This design was run with a modified .lib file in place of the original IHP SG13G2 PDK's. Gate delays, capacitances and power were changed (see the excerpt below), so these are not the results of the original IHP SG13G2. The PDK's .lef, .gds and wire RC files are unchanged.

<file path="config.mk">
export PLATFORM = ihp-sg13g2
export DESIGN_NAME = instr_fetch_flat
export DESIGN_NICKNAME = d
export VERILOG_FILES = /design/src/rtl/instr_fetch_pkg.sv /design/src/rtl/instr_fetch_if.sv /design/src/rtl/instr_fetch_prog_counter.sv /design/src/rtl/instr_fetch.sv /design/src/flat_wrapper.sv
export SDC_FILE = /design/constraint.sdc
export NUM_CORES = 1
export LEC_CHECK = 0
export BUFFER_PORTS_ARGS = -buffer_cell sg13g2_buf_4
export CAP_MARGIN = 30
export CORE_UTILIZATION = 53
export CTS_CLUSTER_SIZE = 6
export DETAILED_ROUTE_END_ITERATION = 6
export LIB_FILES = /design/modified/sg13g2_stdcell_typ_1p20V_25C.lib
export MAX_ROUTING_LAYER = Metal4
export PLACE_DENSITY = 0.86
export SYNTH_ARGS = -nofsm -noshare
export SYNTH_HDL_FRONTEND = slang
export SYNTH_SLANG_ARGS = --single-unit
</file>
<file path="constraint.sdc">
create_clock -name clk -period 2.9 [get_ports clk]
set_clock_uncertainty 0.05 [all_clocks]
set_input_delay 0.58 -clock clk [delete_from_list [all_inputs] [get_ports clk]]
set_output_delay 0.58 -clock clk [all_outputs]
set_load 0.01 [all_outputs]
</file>
<file path="src/rtl/instr_fetch_pkg.sv">
// instr_fetch_pkg: shared e418 fetch definitions (widths, halt encoding, FSM states).
`default_nettype none

package instr_fetch_pkg;

  localparam int unsigned c_ADDR_W = 8;
  localparam int unsigned c_DATA_W = 16;
  localparam logic [c_DATA_W-1:0] c_HALT_WORD = 16'hFFFF;

  typedef enum logic [1:0] {
    ST_IDLE  = 2'd0,
    ST_FETCH = 2'd1,
    ST_HALT  = 2'd2
  } fetch_state_e;

endpackage

`default_nettype wire

</file>
<file path="src/rtl/instr_fetch_if.sv">
// instr_fetch_if: ROM port, downstream valid/ready handshake and execute redirect of the fetch stage.
`default_nettype none

interface instr_fetch_if
  import instr_fetch_pkg::*;
#(
  parameter int unsigned ADDR_W = c_ADDR_W,
  parameter int unsigned DATA_W = c_DATA_W
);

  logic              run;
  logic [ADDR_W-1:0] rom_addr;
  logic [DATA_W-1:0] rom_data;
  logic [DATA_W-1:0] instr;
  logic [ADDR_W-1:0] instr_pc;
  logic              instr_valid;
  logic              instr_ready;
  logic              jump;
  logic [ADDR_W-1:0] jump_target;
  logic              halted;

  // master = fetch stage, slave = ROM/decoder/execute side
  modport master (
    input  run, rom_data, instr_ready, jump, jump_target,
    output rom_addr, instr, instr_pc, instr_valid, halted
  );

  modport slave (
    output run, rom_data, instr_ready, jump, jump_target,
    input  rom_addr, instr, instr_pc, instr_valid, halted
  );

endinterface

`default_nettype wire

</file>
<file path="src/rtl/instr_fetch_prog_counter.sv">
// instr_fetch_prog_counter: PC register with load and increment, wrapping modulo 2^ADDR_W.
`default_nettype none

module instr_fetch_prog_counter #(
  parameter int unsigned       ADDR_W   = 8,
  parameter logic [ADDR_W-1:0] RESET_PC = '0
) (
  input  wire logic              clk,
  input  wire logic              reset,
  input  wire logic              load_i,
  input  wire logic [ADDR_W-1:0] load_val_i,
  input  wire logic              inc_i,
  output logic      [ADDR_W-1:0] pc_o
);

  logic [ADDR_W-1:0] pc_q;
  logic [ADDR_W-1:0] pc_d;

  // load wins over increment so a redirect always lands on its target
  always_comb begin
    pc_d = pc_q;
    if (load_i) begin
      pc_d = load_val_i;
    end else if (inc_i) begin
      pc_d = pc_q + {{(ADDR_W-1){1'b0}}, 1'b1};
    end
  end

  always_ff @(posedge clk or posedge reset) begin
    if (reset) begin
      pc_q <= RESET_PC;
    end else begin
      pc_q <= pc_d;
    end
  end

  assign pc_o = pc_q;

endmodule

`default_nettype wire

</file>
<file path="src/rtl/instr_fetch.sv">
// instr_fetch: e418 fetch stage - PC, instruction register, valid/ready handoff, jump flush and halt.
`default_nettype none

module instr_fetch
  import instr_fetch_pkg::*;
#(
  parameter int unsigned       ADDR_W    = c_ADDR_W,
  parameter int unsigned       DATA_W    = c_DATA_W,
  parameter logic [ADDR_W-1:0] RESET_PC  = '0,
  parameter logic [DATA_W-1:0] HALT_WORD = c_HALT_WORD
) (
  input  wire logic       clk,
  input  wire logic       reset,
  instr_fetch_if.master   bus
);

  fetch_state_e      state_q, state_d;
  logic [DATA_W-1:0] instr_q, instr_d;
  logic [ADDR_W-1:0] instr_pc_q, instr_pc_d;
  logic              instr_valid_q, instr_valid_d;
  logic              halted_q, halted_d;

  logic              pc_load;
  logic              pc_inc;
  logic [ADDR_W-1:0] pc;
  logic              slot_free;
  logic              is_halt;

  instr_fetch_prog_counter #(
    .ADDR_W   (ADDR_W),
    .RESET_PC (RESET_PC)
  ) u_pc (
    .clk        (clk),
    .reset      (reset),
    .load_i     (pc_load),
    .load_val_i (bus.jump_target),
    .inc_i      (pc_inc),
    .pc_o       (pc)
  );

  assign slot_free = !instr_valid_q || bus.instr_ready;
  assign is_halt   = (bus.rom_data == HALT_WORD);

  always_comb begin
    state_d       = state_q;
    instr_d       = instr_q;
    instr_pc_d    = instr_pc_q;
    // a presented word drops once accepted unless a new capture replaces it
    instr_valid_d = instr_valid_q && !bus.instr_ready;
    halted_d      = halted_q;
    pc_load       = 1'b0;
    pc_inc        = 1'b0;

    if (bus.jump) begin
      pc_load       = 1'b1;
      instr_valid_d = 1'b0;
      halted_d      = 1'b0;
      state_d       = bus.run ? ST_FETCH : ST_IDLE;
    end else begin
      case (state_q)
        ST_IDLE: begin
          if (bus.run) begin
            state_d = ST_FETCH;
          end
        end
        ST_FETCH: begin
          if (!bus.run) begin
            state_d = ST_IDLE;
          end else if (slot_free) begin
            instr_d       = bus.rom_data;
            instr_pc_d    = pc;
            instr_valid_d = 1'b1;
            if (is_halt) begin
              state_d  = ST_HALT;
              halted_d = 1'b1;
            end else begin
              pc_inc = 1'b1;
            end
          end
        end
        ST_HALT: begin
          halted_d = 1'b1;
        end
        default: begin
          state_d = ST_IDLE;
        end
      endcase
    end
  end

  always_ff @(posedge clk or posedge reset) begin
    if (reset) begin
      state_q       <= ST_IDLE;
      instr_q       <= '0;
      instr_pc_q    <= '0;
      instr_valid_q <= 1'b0;
      halted_q      <= 1'b0;
    end else begin
      state_q       <= state_d;
      instr_q       <= instr_d;
      instr_pc_q    <= instr_pc_d;
      instr_valid_q <= instr_valid_d;
      halted_q      <= halted_d;
    end
  end

  assign bus.rom_addr    = pc;
  assign bus.instr       = instr_q;
  assign bus.instr_pc    = instr_pc_q;
  assign bus.instr_valid = instr_valid_q;
  assign bus.halted      = halted_q;

endmodule

`default_nettype wire

</file>
<file path="src/flat_wrapper.sv">
// flat-port wrapper written by rule: the top's interface ports become plain ports
module instr_fetch_flat import instr_fetch_pkg::*;
#(
  parameter int unsigned       ADDR_W    = c_ADDR_W,
  parameter int unsigned       DATA_W    = c_DATA_W,
  parameter logic [ADDR_W-1:0] RESET_PC  = '0,
  parameter logic [DATA_W-1:0] HALT_WORD = c_HALT_WORD
)
  (clk, reset, bus_run, bus_rom_data, bus_instr_ready, bus_jump, bus_jump_target, bus_rom_addr, bus_instr, bus_instr_pc, bus_instr_valid, bus_halted);
  instr_fetch_if #(.ADDR_W(ADDR_W), .DATA_W(DATA_W)) bus_i ();
  input  wire logic clk;
  input  wire logic reset;
  input wire logic [$bits(bus_i.run)-1:0] bus_run;
  input wire logic [$bits(bus_i.rom_data)-1:0] bus_rom_data;
  input wire logic [$bits(bus_i.instr_ready)-1:0] bus_instr_ready;
  input wire logic [$bits(bus_i.jump)-1:0] bus_jump;
  input wire logic [$bits(bus_i.jump_target)-1:0] bus_jump_target;
  output wire logic [$bits(bus_i.rom_addr)-1:0] bus_rom_addr;
  output wire logic [$bits(bus_i.instr)-1:0] bus_instr;
  output wire logic [$bits(bus_i.instr_pc)-1:0] bus_instr_pc;
  output wire logic [$bits(bus_i.instr_valid)-1:0] bus_instr_valid;
  output wire logic [$bits(bus_i.halted)-1:0] bus_halted;
  assign bus_i.run = bus_run;
  assign bus_i.rom_data = bus_rom_data;
  assign bus_i.instr_ready = bus_instr_ready;
  assign bus_i.jump = bus_jump;
  assign bus_i.jump_target = bus_jump_target;
  assign bus_rom_addr = bus_i.rom_addr;
  assign bus_instr = bus_i.instr;
  assign bus_instr_pc = bus_i.instr_pc;
  assign bus_instr_valid = bus_i.instr_valid;
  assign bus_halted = bus_i.halted;
  instr_fetch #(.ADDR_W(ADDR_W), .DATA_W(DATA_W), .RESET_PC(RESET_PC), .HALT_WORD(HALT_WORD)) u_core (.clk(clk), .reset(reset), .bus(bus_i));
endmodule
</file>
<file path="ihp-sg13g2_excerpts/config.mk">
# From ihp-sg13g2/config.mk (excerpt)
# The design's config.mk overrides what is set with ?=.
export DONT_USE_CELLS += \
sg13g2_lgcp_1 \
sg13g2_sighold \
sg13g2_slgcp_1 \
sg13g2_dfrbp_2
export IO_PLACER_V ?= Metal2
export IO_PLACER_H ?= Metal3
export CORE_MARGIN ?= 17.5
export PLACE_DENSITY ?= 0.65
export MIN_ROUTING_LAYER    ?= Metal2
export MAX_ROUTING_LAYER    ?= Metal5
</file>
<file path="ihp-sg13g2_excerpts/tech.lef">
# From ihp-sg13g2/lef/sg13g2_tech.lef (excerpt)
LAYER Metal2
  TYPE ROUTING ;
  DIRECTION VERTICAL ;
  PITCH 0.48 ;
  WIDTH 0.20 ;
END Metal2
LAYER Metal3
  TYPE ROUTING ;
  DIRECTION HORIZONTAL ;
  PITCH 0.42 ;
  WIDTH 0.20 ;
END Metal3
LAYER Metal4
  TYPE ROUTING ;
  DIRECTION VERTICAL ;
  PITCH 0.48 ;
  WIDTH 0.20 ;
END Metal4
LAYER Metal5
  TYPE ROUTING ;
  DIRECTION HORIZONTAL ;
  PITCH 0.42 ;
  WIDTH 0.20 ;
END Metal5
# From ihp-sg13g2/lef/sg13g2_stdcell.lef (excerpt)
SITE CoreSite
  CLASS CORE ;
  SIZE 0.48 BY 3.78 ;
END CoreSite
</file>
<file path="ihp-sg13g2_excerpts/setRC.tcl">
# From ihp-sg13g2/setRC.tcl (excerpt)
# kohm/um and pF/um, for estimates until the routed wires are extracted.
set_layer_rc -layer Metal2 -resistance 2.53519E-03 -capacitance 1.69121E-04
set_layer_rc -layer Metal3 -resistance 1.54329E-03 -capacitance 1.82832E-04
set_layer_rc -layer Metal4 -resistance 6.31424E-04 -capacitance 1.66454E-04
set_layer_rc -layer Metal5 -resistance 6.84051E-04 -capacitance 8.57431E-05
set_wire_rc -signal -resistance 2.07259E-03 -capacitance 1.73072E-04
set_wire_rc -clock -resistance 2.48603E-03 -capacitance 1.44812E-04
</file>
<file path="ihp-sg13g2_excerpts/modified/cells.lib">
/* Modified .lib (not the original IHP SG13G2 values) */
/* Excerpt of the modified library that the flow read. Cells: for some kinds of gate, the type with
   the most total area after synthesis of run 1. Some cells of the worst setup path after synthesis
   of run 1 are included. Some of that path's arcs have their delay table, with only the index
   points near the path's slews and loads. Where several tables fit an arc's edges, the slowest sets
   its delay; tables that set no delay on this path are left out. Further tables are examples, with
   their first few index points only. Other cells, attributes and tables are omitted. */
/* /design/modified/sg13g2_stdcell_typ_1p20V_25C.lib (modified) */
library (sg13g2_stdcell_typ_1p20V_25C) {
  delay_model : table_lookup;
  capacitive_load_unit (1,pf);
  leakage_power_unit : "1pW";
  time_unit : "1ns";
  voltage_unit : "1V";
  nom_voltage : 1.2;
  power_lut_template (POWER_7x7ds1) {
    variable_1 : input_transition_time;
    variable_2 : total_output_net_capacitance;
  }
  lu_table_template (TIMING_DELAY_7x7ds1) {
    variable_1 : input_net_transition;
    variable_2 : total_output_net_capacitance;
  }
  power_lut_template (passive_POWER_7x1ds1) {
    variable_1 : input_transition_time;
  }
  cell (sg13g2_a21oi_1) {
    area : 9.072;
    cell_leakage_power : 53.8042;
    pin (Y) {
      direction : "output";
      function : "!((A1*A2)+B1)";
      timing () {
        related_pin : "A1";
        timing_sense : negative_unate;
        timing_type : combinational;
        cell_rise (TIMING_DELAY_7x7ds1) {
          index_1 ("0.0186, 0.0966, 0.174");
          index_2 ("0.001, 0.0234, 0.039");
          values ( \
            "0.050663, 0.192999, 0.290235", \
            "0.0784596, 0.228055, 0.325749", \
            "0.0936755, 0.257528, 0.356465" \
          );
        }
      }
    }
    pin (A1) {
      direction : "input";
      capacitance : 0.00331531;
      rise_capacitance : 0.00328451;
      fall_capacitance : 0.00334611;
    }
    pin (A2) {
      direction : "input";
      capacitance : 0.00335444;
      rise_capacitance : 0.0034054;
      fall_capacitance : 0.00330348;
    }
    pin (B1) {
      direction : "input";
      capacitance : 0.00316612;
      rise_capacitance : 0.00324368;
      fall_capacitance : 0.00308857;
    }
  }
  cell (sg13g2_and2_1) {
    area : 9.072;
    cell_leakage_power : 52.2918;
    pin (X) {
      direction : "output";
      function : "(A*B)";
    }
    pin (A) {
      direction : "input";
      capacitance : 0.00246628;
      rise_capacitance : 0.00246804;
      fall_capacitance : 0.00246452;
    }
    pin (B) {
      direction : "input";
      capacitance : 0.00246004;
      rise_capacitance : 0.00251181;
      fall_capacitance : 0.00240826;
    }
  }
  cell (sg13g2_and3_2) {
    area : 12.7008;
    pin (X) {
      direction : "output";
      function : "(A*B*C)";
      timing () {
        related_pin : "B";
        timing_sense : positive_unate;
        timing_type : combinational;
        cell_fall (TIMING_DELAY_7x7ds1) {
          index_1 ("0.0186, 0.0966");
          index_2 ("0.001, 0.0468");
          values ( \
            "0.0963053, 0.177704", \
            "0.145564, 0.227937" \
          );
        }
      }
    }
    pin (A) {
      direction : "input";
      capacitance : 0.00247783;
      rise_capacitance : 0.00247421;
      fall_capacitance : 0.00248144;
    }
    pin (B) {
      direction : "input";
      capacitance : 0.00244824;
      rise_capacitance : 0.00249371;
      fall_capacitance : 0.00240278;
    }
    pin (C) {
      direction : "input";
      capacitance : 0.002452;
      rise_capacitance : 0.00250838;
      fall_capacitance : 0.00239563;
    }
  }
  cell (sg13g2_buf_4) {
    area : 14.5152;
    cell_leakage_power : 185.545;
    pin (X) {
      direction : "output";
      function : "A";
      timing () {
        related_pin : "A";
        timing_sense : positive_unate;
        timing_type : combinational;
        cell_rise (TIMING_DELAY_7x7ds1) {
          index_1 ("0.0186, 0.0966");
          index_2 ("0.001, 0.0936, 0.156");
          values ( \
            "0.0807835, 0.166978, 0.217163", \
            "0.128321, 0.215864, 0.265788" \
          );
        }
      }
    }
    pin (A) {
      direction : "input";
      capacitance : 0.0049979;
      rise_capacitance : 0.00520992;
      fall_capacitance : 0.0047859;
    }
  }
  cell (sg13g2_dfrbpq_1) {
    area : 48.9888;
    cell_leakage_power : 290.994;
    pin (Q) {
      direction : "output";
      function : "IQ";
      timing () {
        related_pin : "CLK";
        timing_sense : non_unate;
        timing_type : rising_edge;
        cell_rise (TIMING_DELAY_7x7ds1) {
          index_1 ("0.0186, 0.0966, 0.174");
          index_2 ("0.001, 0.0234, 0.039");
          values ( \
            "0.134428, 0.190538, 0.22779", \
            "0.166739, 0.223344, 0.260695", \
            "0.188815, 0.245315, 0.282657" \
          );
        }
      }
    }
    pin (CLK) {
      direction : "input";
      capacitance : 0.00271429;
      rise_capacitance : 0.00290996;
      fall_capacitance : 0.002486;
      internal_power () {
        rise_power (passive_POWER_7x1ds1) {
          index_1 ("0.0186, 0.0966");
          values ( \
            "0.0159074, 0.0153511" \
          );
        }
      }
    }
    pin (D) {
      direction : "input";
      capacitance : 0.00139123;
      rise_capacitance : 0.00138134;
      fall_capacitance : 0.00140113;
    }
    pin (RESET_B) {
      direction : "input";
      capacitance : 0.00498493;
      rise_capacitance : 0.00499466;
      fall_capacitance : 0.00497681;
    }
    ff (IQ,IQN) {
      clear : "RESET_B'";
      clocked_on : "CLK";
      next_state : "D";
    }
  }
  cell (sg13g2_inv_1) {
    area : 5.4432;
    cell_leakage_power : 41.5821;
    pin (Y) {
      direction : "output";
      function : "!(A)";
      timing () {
        related_pin : "A";
        timing_sense : negative_unate;
        timing_type : combinational;
        cell_rise (TIMING_DELAY_7x7ds1) {
          index_1 ("0.0186, 0.0966, 0.174");
          index_2 ("0.001, 0.0234, 0.039");
          values ( \
            "0.0164518, 0.0679175, 0.10251", \
            "0.0318667, 0.101903, 0.137874", \
            "0.0395674, 0.128824, 0.16899" \
          );
        }
      }
    }
    pin (A) {
      direction : "input";
      capacitance : 0.0026954;
      rise_capacitance : 0.00274405;
      fall_capacitance : 0.00264677;
    }
  }
  cell (sg13g2_mux2_1) {
    area : 18.144;
    cell_leakage_power : 103.462;
    pin (X) {
      direction : "output";
      function : "(!S*A0)+(S*A1)";
      timing () {
        related_pin : "S";
        timing_sense : positive_unate;
        timing_type : combinational;
        when : "(!A0 * A1)";
        cell_fall (TIMING_DELAY_7x7ds1) {
          index_1 ("0.0186, 0.0966");
          index_2 ("0.001, 0.0234");
          values ( \
            "0.136371, 0.21937", \
            "0.174787, 0.258073" \
          );
        }
      }
      internal_power () {
        related_pin : "S";
        rise_power (POWER_7x7ds1) {
          index_1 ("0.0186, 0.0966, 0.174");
          index_2 ("0.001, 0.0234");
          values ( \
            "0.0149767, 0.0156047", \
            "0.014826, 0.0154221", \
            "0.0147745, 0.0152538" \
          );
        }
      }
    }
    pin (A0) {
      direction : "input";
      capacitance : 0.00300299;
      rise_capacitance : 0.00304885;
      fall_capacitance : 0.00295713;
    }
    pin (A1) {
      direction : "input";
      capacitance : 0.00311538;
      rise_capacitance : 0.00316105;
      fall_capacitance : 0.00306971;
    }
    pin (S) {
      direction : "input";
      capacitance : 0.00545433;
      rise_capacitance : 0.00550432;
      fall_capacitance : 0.00540435;
    }
  }
  cell (sg13g2_nand2_1) {
    area : 7.2576;
    cell_leakage_power : 56.8719;
    pin (Y) {
      direction : "output";
      function : "!(A*B)";
    }
    pin (A) {
      direction : "input";
      capacitance : 0.00277049;
      rise_capacitance : 0.00281053;
      fall_capacitance : 0.00273045;
    }
    pin (B) {
      direction : "input";
      capacitance : 0.002859;
      rise_capacitance : 0.00297219;
      fall_capacitance : 0.00274579;
    }
  }
  cell (sg13g2_nand2b_1) {
    area : 9.072;
    pin (Y) {
      direction : "output";
      function : "!(!A_N*B)";
      timing () {
        related_pin : "A_N";
        timing_sense : positive_unate;
        timing_type : combinational;
        cell_fall (TIMING_DELAY_7x7ds1) {
          index_1 ("0.0186, 0.0966");
          index_2 ("0.001, 0.0234");
          values ( \
            "0.0833249, 0.211052", \
            "0.126161, 0.254678" \
          );
        }
      }
    }
    pin (A_N) {
      direction : "input";
      capacitance : 0.00215249;
      rise_capacitance : 0.00218122;
      fall_capacitance : 0.00212377;
    }
    pin (B) {
      direction : "input";
      capacitance : 0.00290436;
      rise_capacitance : 0.00301796;
      fall_capacitance : 0.00279076;
    }
  }
  cell (sg13g2_nand4_1) {
    area : 10.8864;
    pin (Y) {
      direction : "output";
      function : "!(A*B*C*D)";
      timing () {
        related_pin : "D";
        timing_sense : negative_unate;
        timing_type : combinational;
        cell_fall (TIMING_DELAY_7x7ds1) {
          index_1 ("0.0186, 0.0966");
          index_2 ("0.001, 0.0234");
          values ( \
            "0.110332, 0.346984", \
            "0.144696, 0.38568" \
          );
        }
      }
    }
    pin (A) {
      direction : "input";
      capacitance : 0.00275619;
      rise_capacitance : 0.00278637;
      fall_capacitance : 0.002726;
    }
    pin (B) {
      direction : "input";
      capacitance : 0.00288993;
      rise_capacitance : 0.0029827;
      fall_capacitance : 0.00279714;
    }
    pin (C) {
      direction : "input";
      capacitance : 0.00290791;
      rise_capacitance : 0.00301288;
      fall_capacitance : 0.00280293;
    }
    pin (D) {
      direction : "input";
      capacitance : 0.00287937;
      rise_capacitance : 0.00299642;
      fall_capacitance : 0.00276232;
    }
  }
  cell (sg13g2_nor2b_1) {
    area : 9.072;
    cell_leakage_power : 53.4058;
    pin (Y) {
      direction : "output";
      function : "!(A+!B_N)";
      timing () {
        related_pin : "A";
        timing_sense : negative_unate;
        timing_type : combinational;
        cell_rise (TIMING_DELAY_7x7ds1) {
          index_1 ("0.0186, 0.0966");
          index_2 ("0.001, 0.0234, 0.039");
          values ( \
            "0.0310834, 0.147917, 0.227265", \
            "0.0512636, 0.178957, 0.258406" \
          );
        }
      }
    }
    pin (A) {
      direction : "input";
      capacitance : 0.00368358;
      rise_capacitance : 0.0037767;
      fall_capacitance : 0.00359047;
    }
    pin (B_N) {
      direction : "input";
      capacitance : 0.00285507;
      rise_capacitance : 0.00289312;
      fall_capacitance : 0.00281703;
    }
  }
  cell (sg13g2_o21ai_1) {
    area : 9.072;
    cell_leakage_power : 58.2544;
    pin (Y) {
      direction : "output";
      function : "!((A1+A2)*B1)";
      timing () {
        related_pin : "A1";
        timing_sense : negative_unate;
        timing_type : combinational;
        cell_rise (TIMING_DELAY_7x7ds1) {
          index_1 ("0.0186, 0.0966, 0.174");
          index_2 ("0.001, 0.0234");
          values ( \
            "0.0574837, 0.192319", \
            "0.0819995, 0.220188", \
            "0.0979402, 0.244038" \
          );
        }
      }
    }
    pin (A1) {
      direction : "input";
      capacitance : 0.00394471;
      rise_capacitance : 0.00405309;
      fall_capacitance : 0.00383634;
    }
    pin (A2) {
      direction : "input";
      capacitance : 0.0039085;
      rise_capacitance : 0.00412722;
      fall_capacitance : 0.00368978;
    }
    pin (B1) {
      direction : "input";
      capacitance : 0.00375527;
      rise_capacitance : 0.00386056;
      fall_capacitance : 0.00364998;
    }
  }
  cell (sg13g2_or4_2) {
    area : 16.3296;
    cell_leakage_power : 85.0425;
    pin (X) {
      direction : "output";
      function : "(A+B+C+D)";
      timing () {
        related_pin : "A";
        timing_sense : positive_unate;
        timing_type : combinational;
        cell_fall (TIMING_DELAY_7x7ds1) {
          index_1 ("0.0966, 0.174, 0.3294");
          index_2 ("0.001, 0.0468");
          values ( \
            "0.278513, 0.392064", \
            "0.299594, 0.413506", \
            "0.332918, 0.448448" \
          );
        }
      }
    }
    pin (A) {
      direction : "input";
      capacitance : 0.00303015;
      rise_capacitance : 0.00304275;
      fall_capacitance : 0.00301753;
    }
    pin (B) {
      direction : "input";
      capacitance : 0.00294425;
      rise_capacitance : 0.00298214;
      fall_capacitance : 0.00290636;
    }
    pin (C) {
      direction : "input";
      capacitance : 0.00290693;
      rise_capacitance : 0.00296442;
      fall_capacitance : 0.00284944;
    }
    pin (D) {
      direction : "input";
      capacitance : 0.00280611;
      rise_capacitance : 0.00293016;
      fall_capacitance : 0.00268207;
    }
  }
  cell (sg13g2_xor2_1) {
    area : 14.5152;
    cell_leakage_power : 140.461;
    pin (X) {
      direction : "output";
      function : "(A^B)";
      timing () {
        related_pin : "A";
        timing_sense : non_unate;
        timing_type : combinational;
        cell_rise (TIMING_DELAY_7x7ds1) {
          index_1 ("0.0186, 0.0966");
          index_2 ("0.001, 0.0234, 0.039");
          values ( \
            "0.0657733, 0.213547, 0.314757", \
            "0.0978204, 0.250619, 0.352158" \
          );
        }
      }
      internal_power () {
        related_pin : "B";
        rise_power (POWER_7x7ds1) {
          index_1 ("0.0186, 0.0966");
          index_2 ("0.001, 0.0234");
          values ( \
            "0.00949958, 0.00893984", \
            "0.00856797, 0.00849376" \
          );
        }
      }
    }
    pin (A) {
      direction : "input";
      capacitance : 0.00608999;
      rise_capacitance : 0.00616247;
      fall_capacitance : 0.00601749;
    }
    pin (B) {
      direction : "input";
      capacitance : 0.00544375;
      rise_capacitance : 0.00552978;
      fall_capacitance : 0.00535772;
    }
  }
}
</file>
Results with the modified .lib:
; ---- Cells and area after synthesis of run 1, for the excerpt's cell types
[synth_cell_usage]
columns = lib_cell, n, area_um2
row1 = dfrbpq_1, 36, 1763.6
row2 = mux2_1, 25, 453.6
row3 = xor2_1, 6, 87.1
row4 = o21ai_1, 8, 72.6
row5 = nand2_1, 9, 65.3
row6 = nand4_1, 6, 65.3
row7 = buf_4, 2, 29.0
row8 = a21oi_1, 3, 27.2
row9 = and2_1, 3, 27.2
row10 = nand2b_1, 2, 18.1
row11 = nor2b_1, 2, 18.1
row12 = inv_1, 3, 16.3
row13 = or4_2, 1, 16.3
row14 = and3_2, 1, 12.7
row15 = other types (12), 16, 176.0
row16 = all cells, 123, 2848.6

; ---- Cell delays on the worst setup path before layout of run 1
; No wires, ideal clock.
[synth_launch]
path_type = in2reg
port_arrival_ns = 0.5800
[synth_path_arcs]
columns = lib_cell, pins, edge_in_out, in_slew_ns, load_cap_pF, arc_delay_ns, out_arrival_ns
row1 = nand4_1, D -> Y, rise -> fall, 0.0000, 0.0068, 0.1634, 0.7434
row2 = or4_2, A -> X, fall -> fall, 0.1474, 0.0191, 0.3373, 1.0807
row3 = and3_2, B -> X, fall -> fall, 0.0861, 0.0108, 0.1565, 1.2371
row4 = mux2_1, S -> X, fall -> fall, 0.0423, 0.0021, 0.1522, 1.3893
row5 = nand2b_1, A_N -> Y, fall -> fall, 0.0416, 0.0014, 0.0983, 1.4876
[synth_capture]
t_arrival_ns = 1.4876
t_required_ns = 2.7428
path_slack_ns = 1.2552

Results with the modified .lib:
==> run metrics, run 1 <==
share of post-route cells with drive strength above 1=a little under two fifths; max-capacitance violation count=0; buffer count from post-CTS setup fixing=0; power per standard cell area=461 mW/mm^2; Max IR drop VDD=about 0.0022 V; number of antenna violations at the first check in global routing=0; final hold violation count=0; maximum clock insertion buffer count=2; post-synthesis instance total=between 100 and 150; Well-Tap Cells=0; core area=0.00524 mm^2; number of placement rows=19; category of the worst setup path launch point=primary input; category of the worst setup path capture point=flip-flop; final hold slack=0.217 ns; final WL=5830 um; TritonCTS clock tree=built; GRT Overall Usage=10.1%; Port Buffer Count=62; area delta synth->final=37.9%; vertical die dimension=108 um; worst setup slack after layout=1.09 ns; cell type of the slowest stage on the worst timing path=buf_1; CP dominant cell by count=buf_1; final HPWL from detailed placement=4760 um; Seq cells post-synth=36; Syn. warnings=1; clock transition at the registers of the reported paths=0.04 ns; net count reported at finish=231; pins over their fanout limit=0; pin count of the biggest net entering global routing=9; sequential cell area fraction in the yosys report=61.9%; width of the die=108 um; Rel. slew slack=89.2%; unrepaired setup endpoints after global routing=false; first-pass GRT wire length=9140 um; maximum frequency from static timing analysis=between 500 and 600 MHz; Tmin final=1.81 ns; slowest stage delay, CP=0.30 ns; final cycle utilization of the critical path=62.5%; Root Buffer Master=buf_4; Post-Place Setup Slack=around 0.8 ns; worst-skew pair later-pin latency=between 0.2 and 0.3 ns; Total Power=approximately 0.0018 W; Final Cell Area=0.00393 mm^2; final setup violating endpoints=0; DR vias=1190; data arrival time of the critical path=about 1.9 ns; clk sink count=36; I/O pins=63; initial cell density of the core=54.4%; remaining global-route overflow=0; static power due to leakage=roughly 61 nW; number of nets produced by synthesis=~150; Area after DPL=approximately 0.0038 mm^2; Antenna Nets Post-Route=0; number of slew-limit violations in the final report=0; vias per cell=5.83; first-iteration detailed-routing DRC count=45; Routed wire per std cell=around 29 um; area of the die=0.0117 mm^2; hold buffer count at cts=0; antenna diode count=0; CTS Buf Count=9; number of distinct library cell variants in the gate-level netlist after synthesis=26; placer congestion estimate=0.686; Hold Crit Class=reg2reg; actual slew at the worst max-slew pin=0.270 ns; Post-Syn Area=~0.0028 mm^2; Worst Setup Path Type=in2reg; count of instances resized after the clock tree is built=0; largest driver fanout on the critical path=8; H-tree depth reported by CTS=3; Setup TNS=0 ns; via count of the first global-routing pass=around 1200; syn avg cell area=23.2 um^2; cells along the critical path=buf_4, nand3b_1, nor3_2, buf_1, buf_1, mux2_2; number of DRC violations after detailed routing=0; result of the run=finished, final reports clean; required arrival time at the worst endpoint=~3.0 ns; total iterations of the first detailed-routing run=4
power by group:
part / switching [W] / total (W) / internal (W)
combinational: 0.0000751 / 0.000326 / 0.000251
sequential: 0.0000427 / 0.00115 / 0.00111
clock: 0.000117 / 0.000334 / 0.000217
total: 0.000234 / 0.00181 / 0.00157
registers in the layout, summed over array words and instances, names as in the netlist:
register / flops
u_core.state_q: 2
u_core.bus.halted: 1
u_core.bus.instr_pc: 8
u_core.bus.instr: 16
u_core.u_pc.pc_o: 8
u_core.bus.instr_valid: 1
logic make-up (layout without fill, tap and decap cells):
family                 Yosys count  after routing  synth area share [%]
flip-flops                      36             36                  61.9
AND/OR/NAND/NOR                 34             34                  11.6
multiplexers                    26             26                  16.6
AO/OA/AOI/OAI                   12             12                  3.88
buffers and inverters            8             89                  2.42
XOR/XNOR                         7              7                  3.57
layout make-up:
cell class	count	area (um^2)
multi-input combinational	79	1020
sequential	36	1760
clock buffer	9	131
inverter	3	16.3
timing repair buffer	73	980
clock inverter	4	21.8
fill	226	1310
layout by cell type (no fill, tap or decap), drive strengths merged:
cell	count
nand4	6
nand3b	1
a21oi	3
xor2	6
nand2b	2
nor4	1
xnor2	1
mux2	26
and4	1
nor2	1
nor3	2
inv	7
a22oi	1
dfrbpq	36
nand2	9
buf	82
o21ai	8
nand3	4
and2	3
and3	1
nor2b	2
or4	1
through the flow:
| step | std cells | utilization [%] |
|---|---|---|
| 2_1_floorplan | 123 | - |
| 3_3_place_gp | 191 | 72.1 |
| 3_5_place_dp | 191 | 72.1 |
| 4_1_cts | 204 | 75.0 |
| 5_1_grt | 204 | 75.0 |
| 6_report | 204 | 75.0 |
worst max-delay path, delay by kind of cell:
family | cells | cell delay, ns
muxes | 1 | 0.29
buffers and inverters | 3 | 0.67
and+or+nand+nor | 2 | 0.39
cells in the mapped netlist:
cell,n,area (um^2)
o21ai_1,8,72.6
and3_2,1,12.7
nor2b_1,2,18.1
nor3_2,1,16.3
buf_1,2,14.5
nand3_1,4,36.3
a21oi_1,3,27.2
inv_1,3,16.3
dfrbpq_1,36,1760
nor2_1,1,7.26
and2_1,3,27.2
nand2_1,9,65.3
or4_2,1,16.3
mux2_2,1,20.0
nor3_1,1,9.07
xor2_1,6,87.1
nand4_1,6,65.3
and4_1,1,14.5
nand3b_1,1,12.7
xnor2_1,1,14.5
mux2_1,25,454
nand2b_1,2,18.1
buf_4,2,29.0
a22oi_1,1,10.8
buf_2,1,9.07
nor4_1,1,10.9
routing by layer:
metal | vias up | global-route usage (%) | routed length, um
Metal5 | - | - | 0
Metal4 | 0 | 0 | 85
Metal1 | 627 | - | -
Metal2 | 543 | 19.6 | 3290
Metal3 | 20 | 10.7 | 2460
final timing paths:
kind,cells past startpoint,slack (ns),from,endpoint
max,6,1.09,bus_run,u_core.bus.instr[11]
min,2,0.22,u_core.bus.halted,u_core.bus.halted
max reg2reg,5,1.27,u_core.state_q[1],u_core.bus.instr[11]
min reg2reg,2,0.22,u_core.bus.halted,u_core.bus.halted
max in group asynchronous,4,1.71,reset,u_core.bus.instr[5]
min in group asynchronous,2,0.54,reset,u_core.bus.instr_pc[0]
No activity file was read; power rests on OpenSTA's default activity.
==> run 2, diff against run 1 <==
--- a/config.mk
+++ b/config.mk
@@ -7,12 +7,12 @@
 export LEC_CHECK = 0
 export BUFFER_PORTS_ARGS = -buffer_cell sg13g2_buf_4
 export CAP_MARGIN = 30
-export CORE_UTILIZATION = 53
+export CORE_UTILIZATION = 49
 export CTS_CLUSTER_SIZE = 6
 export DETAILED_ROUTE_END_ITERATION = 6
 export LIB_FILES = /design/modified/sg13g2_stdcell_typ_1p20V_25C.lib
 export MAX_ROUTING_LAYER = Metal4
-export PLACE_DENSITY = 0.86
+export PLACE_DENSITY = 0.8
 export SYNTH_ARGS = -nofsm -noshare
 export SYNTH_HDL_FRONTEND = slang
 export SYNTH_SLANG_ARGS = --single-unit
==> constraint.sdc (replaced) <==
create_clock -name clk -period 1.9 [get_ports clk]
set_clock_uncertainty 0.05 [all_clocks]
set_input_delay 0.38 -clock clk [delete_from_list [all_inputs] [get_ports clk]]
set_output_delay 0.38 -clock clk [all_outputs]
set_load 0.01 [all_outputs]
Results with the modified .lib:
==> run 2 against run 1 <==
Compared with the run above: highest routed layer unchanged; critical path depth unchanged; power rose by 53%; clock-buffer cell count stayed put; non-clock buffer count up 3; critical endpoint is now u_core.u_pc.pc_o[4].
==> run metrics, run 2 (synthesis gave the netlist of run 1 again) <==
GRT Overall Usage=9.73% (was 10.1%); net count reported at finish=234 (was 231); r2r setup slk=0.47 ns (was 1.27 ns); Register-to-Register Path Depth=6 (was 5); Max IR drop VDD=0.00351 V (was 0.00215 V); total iterations of the first detailed-routing run=6 (was 4); most used cells in the layout excluding fill and tap cells=buf_4, dfrbpq_1, mux2_1 (unchanged); DR vias=1219 (was 1190); Rel. slew slack=89.9% (was 89.2%); reg-to-reg critical path endpoint=u_core.u_pc.pc_o[4] (was u_core.bus.instr[11]); Well-Tap Cells=0 (unchanged); pin count of the biggest net entering global routing=9 (unchanged); number of placement rows=19 (unchanged); number of slew-limit violations in the final report=0 (unchanged); CTS Buf Count=9 (unchanged); vias per cell=5.89 (was 5.83); Pint=0.00241 W (was 0.00157 W); GRT Metal2 Usage=18.0% (was 19.6%); clock transition at the registers of the reported paths=0.05 ns (was 0.04 ns); Routed wire per std cell=28.4 um (was 28.6 um); Metal4 Track Usage GR=0% (unchanged); hold buffer count at cts=0 (unchanged); Reg2Reg Launch Point=u_core.state_q[1] (unchanged); Tmin final=1.43 ns; TritonCTS clock tree=built (unchanged); count of instances resized after the clock tree is built=0 (unchanged); number of antenna violations at the first check in global routing=0 (unchanged); most used routing layer=Metal2 (unchanged); first-iteration detailed-routing DRC count=54 (was 45); area delta synth->final=38.7% (was 37.9%); Hold Crit Class=in2reg (was reg2reg); area of the die=0.0124 mm^2 (was 0.0117 mm^2); hold path startpoint=bus_run (was u_core.bus.halted); result of the run=finished, final reports clean (unchanged); final setup violating endpoints=0 (unchanged); core area=0.00545 mm^2 (was 0.00524 mm^2); combinational fraction of design power=18.1% (was 18.0%); unrepaired setup endpoints after global routing=false (unchanged); reported net switching power=0.000359 W (was 0.000234 W); antenna diode count=0 (unchanged); pins over their fanout limit=0 (unchanged); largest driver fanout on the critical path=7 (was 8); final WL=5870 um (was 5830 um); maximum clock insertion buffer count=2 (unchanged); remaining global-route overflow=0 (unchanged); category of the worst setup path capture point=flip-flop (unchanged); power per standard cell area=700 mW/mm^2 (was 461 mW/mm^2); number of DRC violations after detailed routing=0 (unchanged); clk sink count=36 (unchanged); final HPWL from detailed placement=4770 um (was 4760 um); initial cell density of the core=52.3% (was 54.4%); final cycle utilization of the critical path=75.4%; I/O pins=63 (unchanged); buffer count from post-CTS setup fixing=0 (unchanged); part of the total power dissipated in sequential elements=63.3% (was 63.5%); max-capacitance violation count=0 (unchanged); Total Power=0.00276 W (was 0.00181 W); Antenna Nets Post-Route=0 (unchanged); via count of the first global-routing pass=1350 (was 1241); required arrival time at the worst endpoint=2.01 ns (was 3.02 ns); Largest register FFs=16 (unchanged); Root Buffer Master=buf_4 (unchanged); first-pass GRT wire length=9190 um (was 9140 um); number of instances on the worst hold path=3 (was 2); Worst Setup Path Type=reg2reg (was in2reg); category of the worst setup path launch point=flip-flop (was primary input); width of the die=111 um (was 108 um); vertical die dimension=111 um (was 108 um); clock network fraction of total power=18.6% (was 18.4%); static power due to leakage=69.3 nW (was 60.6 nW); share of post-route cells with drive strength above 1=36.7% (was 36.8%); Setup TNS=0 ns (unchanged); H-tree depth reported by CTS=3 (unchanged); data arrival time of the critical path=1.55 ns (was 1.93 ns); grt Metal3 use=10.8% (was 10.7%); Port Buffer Count=62 (unchanged); switching power as a share of total power=13.0% (about the same); Worst Hold Path EP=u_core.state_q[0] (was u_core.bus.halted); worst-skew pair later-pin latency=0.28 ns (was 0.27 ns); most common cell after layout, fill and taps aside=buf_4 (unchanged); maximum frequency from static timing analysis=698 MHz; actual slew at the worst max-slew pin=0.252 ns (was 0.270 ns); final hold violation count=0 (unchanged); placer congestion estimate=0.625 (was 0.686)
## run 2: cell types whose count changed in the layout (fill, tap and decap cells not counted)
cell and delta:
buf_1 +2, buf_2 +1
## run 2: area by class of cell
cell class,count,area (um^2)
flip-flops and latches,36,1760
fillers,218,1500
multi-input cells,79,1020
repair buffers,76,1000
clock buffers,9,131
clock inverters,4,21.8
inverters,3,16.3
## run 2: worst max-delay path by stage
stage / from / endpoint
global placement: bus_rom_data[11] / u_core.u_pc.pc_o[7]
floorplan: bus_rom_data[11] / u_core.u_pc.pc_o[7]
finish: u_core.state_q[1] / u_core.u_pc.pc_o[4]
global route: u_core.state_q[1] / u_core.u_pc.pc_o[1]
detailed placement: bus_rom_data[11] / u_core.u_pc.pc_o[7]
CTS: u_core.state_q[1] / u_core.u_pc.pc_o[4]
## run 2: critical path: stages, from the launching register on
cell      delay, ns
dfrbpq_1       0.17
nand3b_1       0.22
nor3_2         0.22
buf_1          0.26
nand3_1        0.17
xor2_1         0.15
o21ai_1        0.08
## run 2: per-layer routing
| layer | vias to the layer above | share of wire, % | wire, um |
|---|---|---|---|
| Metal5 | - | 0 | 0 |
| Metal4 | 0 | 1.3 | 76 |
| Metal1 | 630 | - | - |
| Metal2 | 574 | 55 | 3220 |
| Metal3 | 15 | 44 | 2580 |
## run 2: metrics by stage
step                      instance area (um^2)  setup WS (ns)  hold slack [ns]  std cells  util, %
after floorplan                           2850          0.455            0.208        123        -
after global placement                    3800          0.233            0.203        194     69.8
after detailed placement                  3800          0.215            0.219        194     69.8
after CTS                                 3950          0.476            0.192        207     72.6
after global routing                      3950          0.373            0.181        207     72.6
final                                     3950          0.468            0.200        207     72.6
## run 2: power groups by stage
stage               logic [W]  registers, W  clock network, W
floorplan            0.000146       0.00177                 0
global placement     0.000502       0.00176                 0
detailed placement   0.000506       0.00177                 0
CTS                  0.000508       0.00175          0.000523
global route         0.000525       0.00176          0.000559
finish               0.000501       0.00175          0.000514
==> run 3, diff against run 2 <==
--- a/config.mk
+++ b/config.mk
@@ -5,14 +5,16 @@
 export SDC_FILE = /design/constraint.sdc
 export NUM_CORES = 1
 export LEC_CHECK = 0
+export ABC_AREA = 1
 export BUFFER_PORTS_ARGS = -buffer_cell sg13g2_buf_4
 export CAP_MARGIN = 30
-export CORE_UTILIZATION = 49
+export CORE_ASPECT_RATIO = 0.6
+export CORE_UTILIZATION = 46
 export CTS_CLUSTER_SIZE = 6
 export DETAILED_ROUTE_END_ITERATION = 6
 export LIB_FILES = /design/modified/sg13g2_stdcell_typ_1p20V_25C.lib
 export MAX_ROUTING_LAYER = Metal4
-export PLACE_DENSITY = 0.8
+export PLACE_DENSITY = 0.77
 export SYNTH_ARGS = -nofsm -noshare
 export SYNTH_HDL_FRONTEND = slang
 export SYNTH_SLANG_ARGS = --single-unit
==> constraint.sdc (replaced) <==
create_clock -name clk -period 1.2 [get_ports clk]
set_clock_uncertainty 0.05 [all_clocks]
set_input_delay 0.24 -clock clk [delete_from_list [all_inputs] [get_ports clk]]
set_output_delay 0.24 -clock clk [all_outputs]
set_load 0.01 [all_outputs]
Results with the modified .lib:
==> run 3 against run 2 <==
Compared with the run above: via count up 29%; die area rose by 13%; flip-flop and latch count unchanged; critical endpoint is now u_core.bus.instr[14]; largest cell class unchanged; largest power group unchanged.
==> run metrics, run 3 <==
area leader, netlist=dfrbpq_1 (unchanged); main area contributors after synthesis=dfrbpq_1, mux2_1, nand2_1 (was dfrbpq_1, mux2_1, xor2_1); Worst Hold Path EP=u_core.bus.instr[10] (was u_core.state_q[0]); actual slew at the worst max-slew pin=0.261 ns (was 0.252 ns); Worst Setup Path Type=reg2reg (unchanged); final WL=6850 um (was 5870 um); reg-to-reg critical path endpoint=u_core.bus.instr[14] (was u_core.u_pc.pc_o[4]); pins over their fanout limit=0 (unchanged); vias per cell=5.31 (was 5.89); number of distinct library cell variants in the gate-level netlist after synthesis=19 (was 26); Antenna Nets Post-Route=0 (unchanged); worst setup slack after layout=0.0645 ns (was 0.468 ns); max-capacitance violation count=0 (unchanged); first-iteration detailed-routing DRC count=52 (was 54); category of the worst setup path launch point=flip-flop (unchanged); CTS Buf Count=9 (unchanged); Multi-input gate area=0.00121 mm^2 (was 0.00102 mm^2); category of the worst setup path capture point=flip-flop (unchanged); sequential cell area fraction in the yosys report=56.7% (was 61.9%); final cycle utilization of the critical path=94.6% (was 75.4%); area delta synth->final=46.2% (was 38.7%); Routed wire per std cell=23.1 um (was 28.4 um); r2r setup slk=0.06 ns (was 0.47 ns); net count reported at finish=323 (was 234); Area after DPL=0.00434 mm^2 (was 0.00380 mm^2); number of placement rows=16 (was 19); hold path startpoint=bus_rom_data[10] (was bus_run); Root Buffer Master=buf_4 (unchanged); hold buffer count at cts=0 (unchanged); number of antenna violations at the first check in global routing=0 (unchanged); I/O pins=63 (unchanged); GRT Overall Usage=10.3% (was 9.73%); maximum clock insertion buffer count=2 (unchanged); number of instances on the worst hold path=2 (was 3); pin count of the biggest net entering global routing=9 (unchanged); power per standard cell area=1080 mW/mm^2 (was 700 mW/mm^2); area of the die=0.0139 mm^2 (was 0.0124 mm^2); data arrival time of the critical path=1.26 ns (was 1.55 ns); total iterations of the first detailed-routing run=4 (was 6); syn avg cell area=17.5 um^2 (was 23.2 um^2); number of slew-limit violations in the final report=0 (unchanged); synth cell count leaders=dfrbpq_1, nand2_1, nor2_1, mux2_1, inv_1 (was dfrbpq_1, mux2_1, nand2_1, o21ai_1); worst-skew pair later-pin latency=0.28 ns (about the same); Max IR drop VDD=0.0266 V (was 0.00351 V); most used flip-flop cell after synthesis=dfrbpq_1 (unchanged); Post-Syn Area=0.00311 mm^2 (was 0.00285 mm^2); Register-to-Register Path Depth=7 (was 6); Tmin final=1.14 ns (was 1.43 ns); TritonCTS clock tree=built (unchanged); antenna diode count=0 (unchanged); Seq cells post-synth=36 (unchanged); Post-Place Setup Slack=-0.162 ns (was 0.215 ns); final setup violating endpoints=0 (unchanged); post-synthesis instance total=178 (was 123); vertical die dimension=98.7 um (was 111 um); width of the die=141 um (was 111 um); Setup TNS=0 ns (unchanged); area share of the leading cell type in the synthesized netlist=56.7% (was 61.9%); placer congestion estimate=0.606 (was 0.625); maximum frequency from static timing analysis=881 MHz (was 698 MHz); static power due to leakage=77.8 nW (was 69.3 nW); clock transition at the registers of the reported paths=0.05 ns (about the same); unrepaired setup endpoints after global routing=true (was false); core area=0.00639 mm^2 (was 0.00545 mm^2); Well-Tap Cells=0 (unchanged); initial cell density of the core=48.7% (was 52.3%); number of DRC violations after detailed routing=0 (unchanged); number of nets produced by synthesis=207 (was 152); final design utilization=71.2% (was 72.6%); share of post-route cells with drive strength above 1=29.1% (was 36.7%); Syn. warnings=1 (unchanged); Port Buffer Count=62 (unchanged); most used cells in the layout excluding fill and tap cells=buf_4, buf_1, dfrbpq_1 (was buf_4, dfrbpq_1, mux2_1); most common cell after layout, fill and taps aside=buf_4 (unchanged); number of fill cells in the layout=315 (was 218); final HPWL from detailed placement=5680 um (was 4770 um); Final Cell Area=0.00455 mm^2 (was 0.00395 mm^2); footprint of the flip-flops and latches=0.00177 mm^2 (was 0.00176 mm^2); result of the run=finished, final reports clean (unchanged); via count of the first global-routing pass=1707 (was 1350); Reg2Reg Launch Point=u_core.state_q[1] (unchanged); remaining global-route overflow=0 (unchanged); DR vias=1571 (was 1219); final hold violation count=0 (unchanged); largest driver fanout on the critical path=8 (was 7); Rel. slew slack=89.6% (was 89.9%); first-pass GRT wire length=11000 um (was 9190 um); H-tree depth reported by CTS=3 (unchanged); dominant cell by count in the synthesized netlist=dfrbpq_1 (unchanged); clk sink count=36 (unchanged); Hold Crit Class=in2reg (unchanged); Largest register FFs=16 (unchanged); required arrival time at the worst endpoint=1.32 ns (was 2.01 ns)
## run 3: layout make-up
class	instances	share of cell area, %
multi-input combinational	119	26.6
inverter	18	2.15
clock buffer	9	2.87
timing repair buffer	110	29.1
sequential	36	38.8
clock inverter	4	0.479
## run 3: worst max-delay path by stage
stage | to | depth (start not counted) | startpoint | slack [ns]
floorplan | u_core.u_pc.pc_o[7] | 10 | bus_run | 0.09
global placement | u_core.u_pc.pc_o[7] | 11 | bus_rom_data[4] | -0.11
detailed placement | u_core.u_pc.pc_o[1] | 11 | bus_rom_data[11] | -0.16
CTS | u_core.bus.instr[7] | 7 | u_core.state_q[1] | 0.04
global route | u_core.u_pc.pc_o[7] | 10 | u_core.state_q[1] | -0.02
finish | u_core.bus.instr[14] | 7 | u_core.state_q[1] | 0.06
## run 3: cells by family after synthesis
kind of cell              after synthesis  share of synthesized area, %
AOI/OAI and AO/OA                      24                          7.17
buffers and inverters                  23                          4.78
DFF                                    36                          56.7
muxes                                  19                          11.1
xor gates and xnor gates                1                         0.467
and+or+nand+nor                        75                          19.8
## run 3: report_power, final
part / switching (W) / internal, W
Combinational: 0.000320 / 0.000851
Clock: 0.000288 / 0.000524
Sequential: 0.000120 / 0.00282
Total: 0.000729 / 0.00419
## run 3: timing repair
item,4_1_cts,5_1_grt
endpoints found under the hold margin,0,0
gates resized for setup,0,8
setup buffers,0,2
endpoints found under the setup margin,0,14
## run 3: through the flow
stage / power [W] / hold slack [ns] / std cells
after global routing: 0.00508 / 0.0994 / 296
after floorplan: 0.00334 / 0.224 / 178
after CTS: 0.00494 / 0.118 / 294
final: 0.00492 / 0.135 / 296
after global placement: 0.00412 / 0.218 / 281
after detailed placement: 0.00414 / 0.221 / 281
## run 3: worst max-delay path, stage by stage, from the launching register on
cell and delay, ns:
dfrbpq_2 0.18, nor2_2 0.06, nand2_2 0.09, nor2_2 0.06, nand2_2 0.15, buf_8 0.15
buf_8 0.11, mux2_1 0.18
## run 3: metal layers
metal | up-vias | wire length (um) | GRT usage [%] | share of wire, %
Metal3 | 35 | 3210 | 12.8 | 47
Metal5 | - | 0 | - | 0
Metal4 | 0 | 138 | 0 | 2.0
Metal1 | 856 | - | - | -
Metal2 | 680 | 3500 | 17.3 | 51
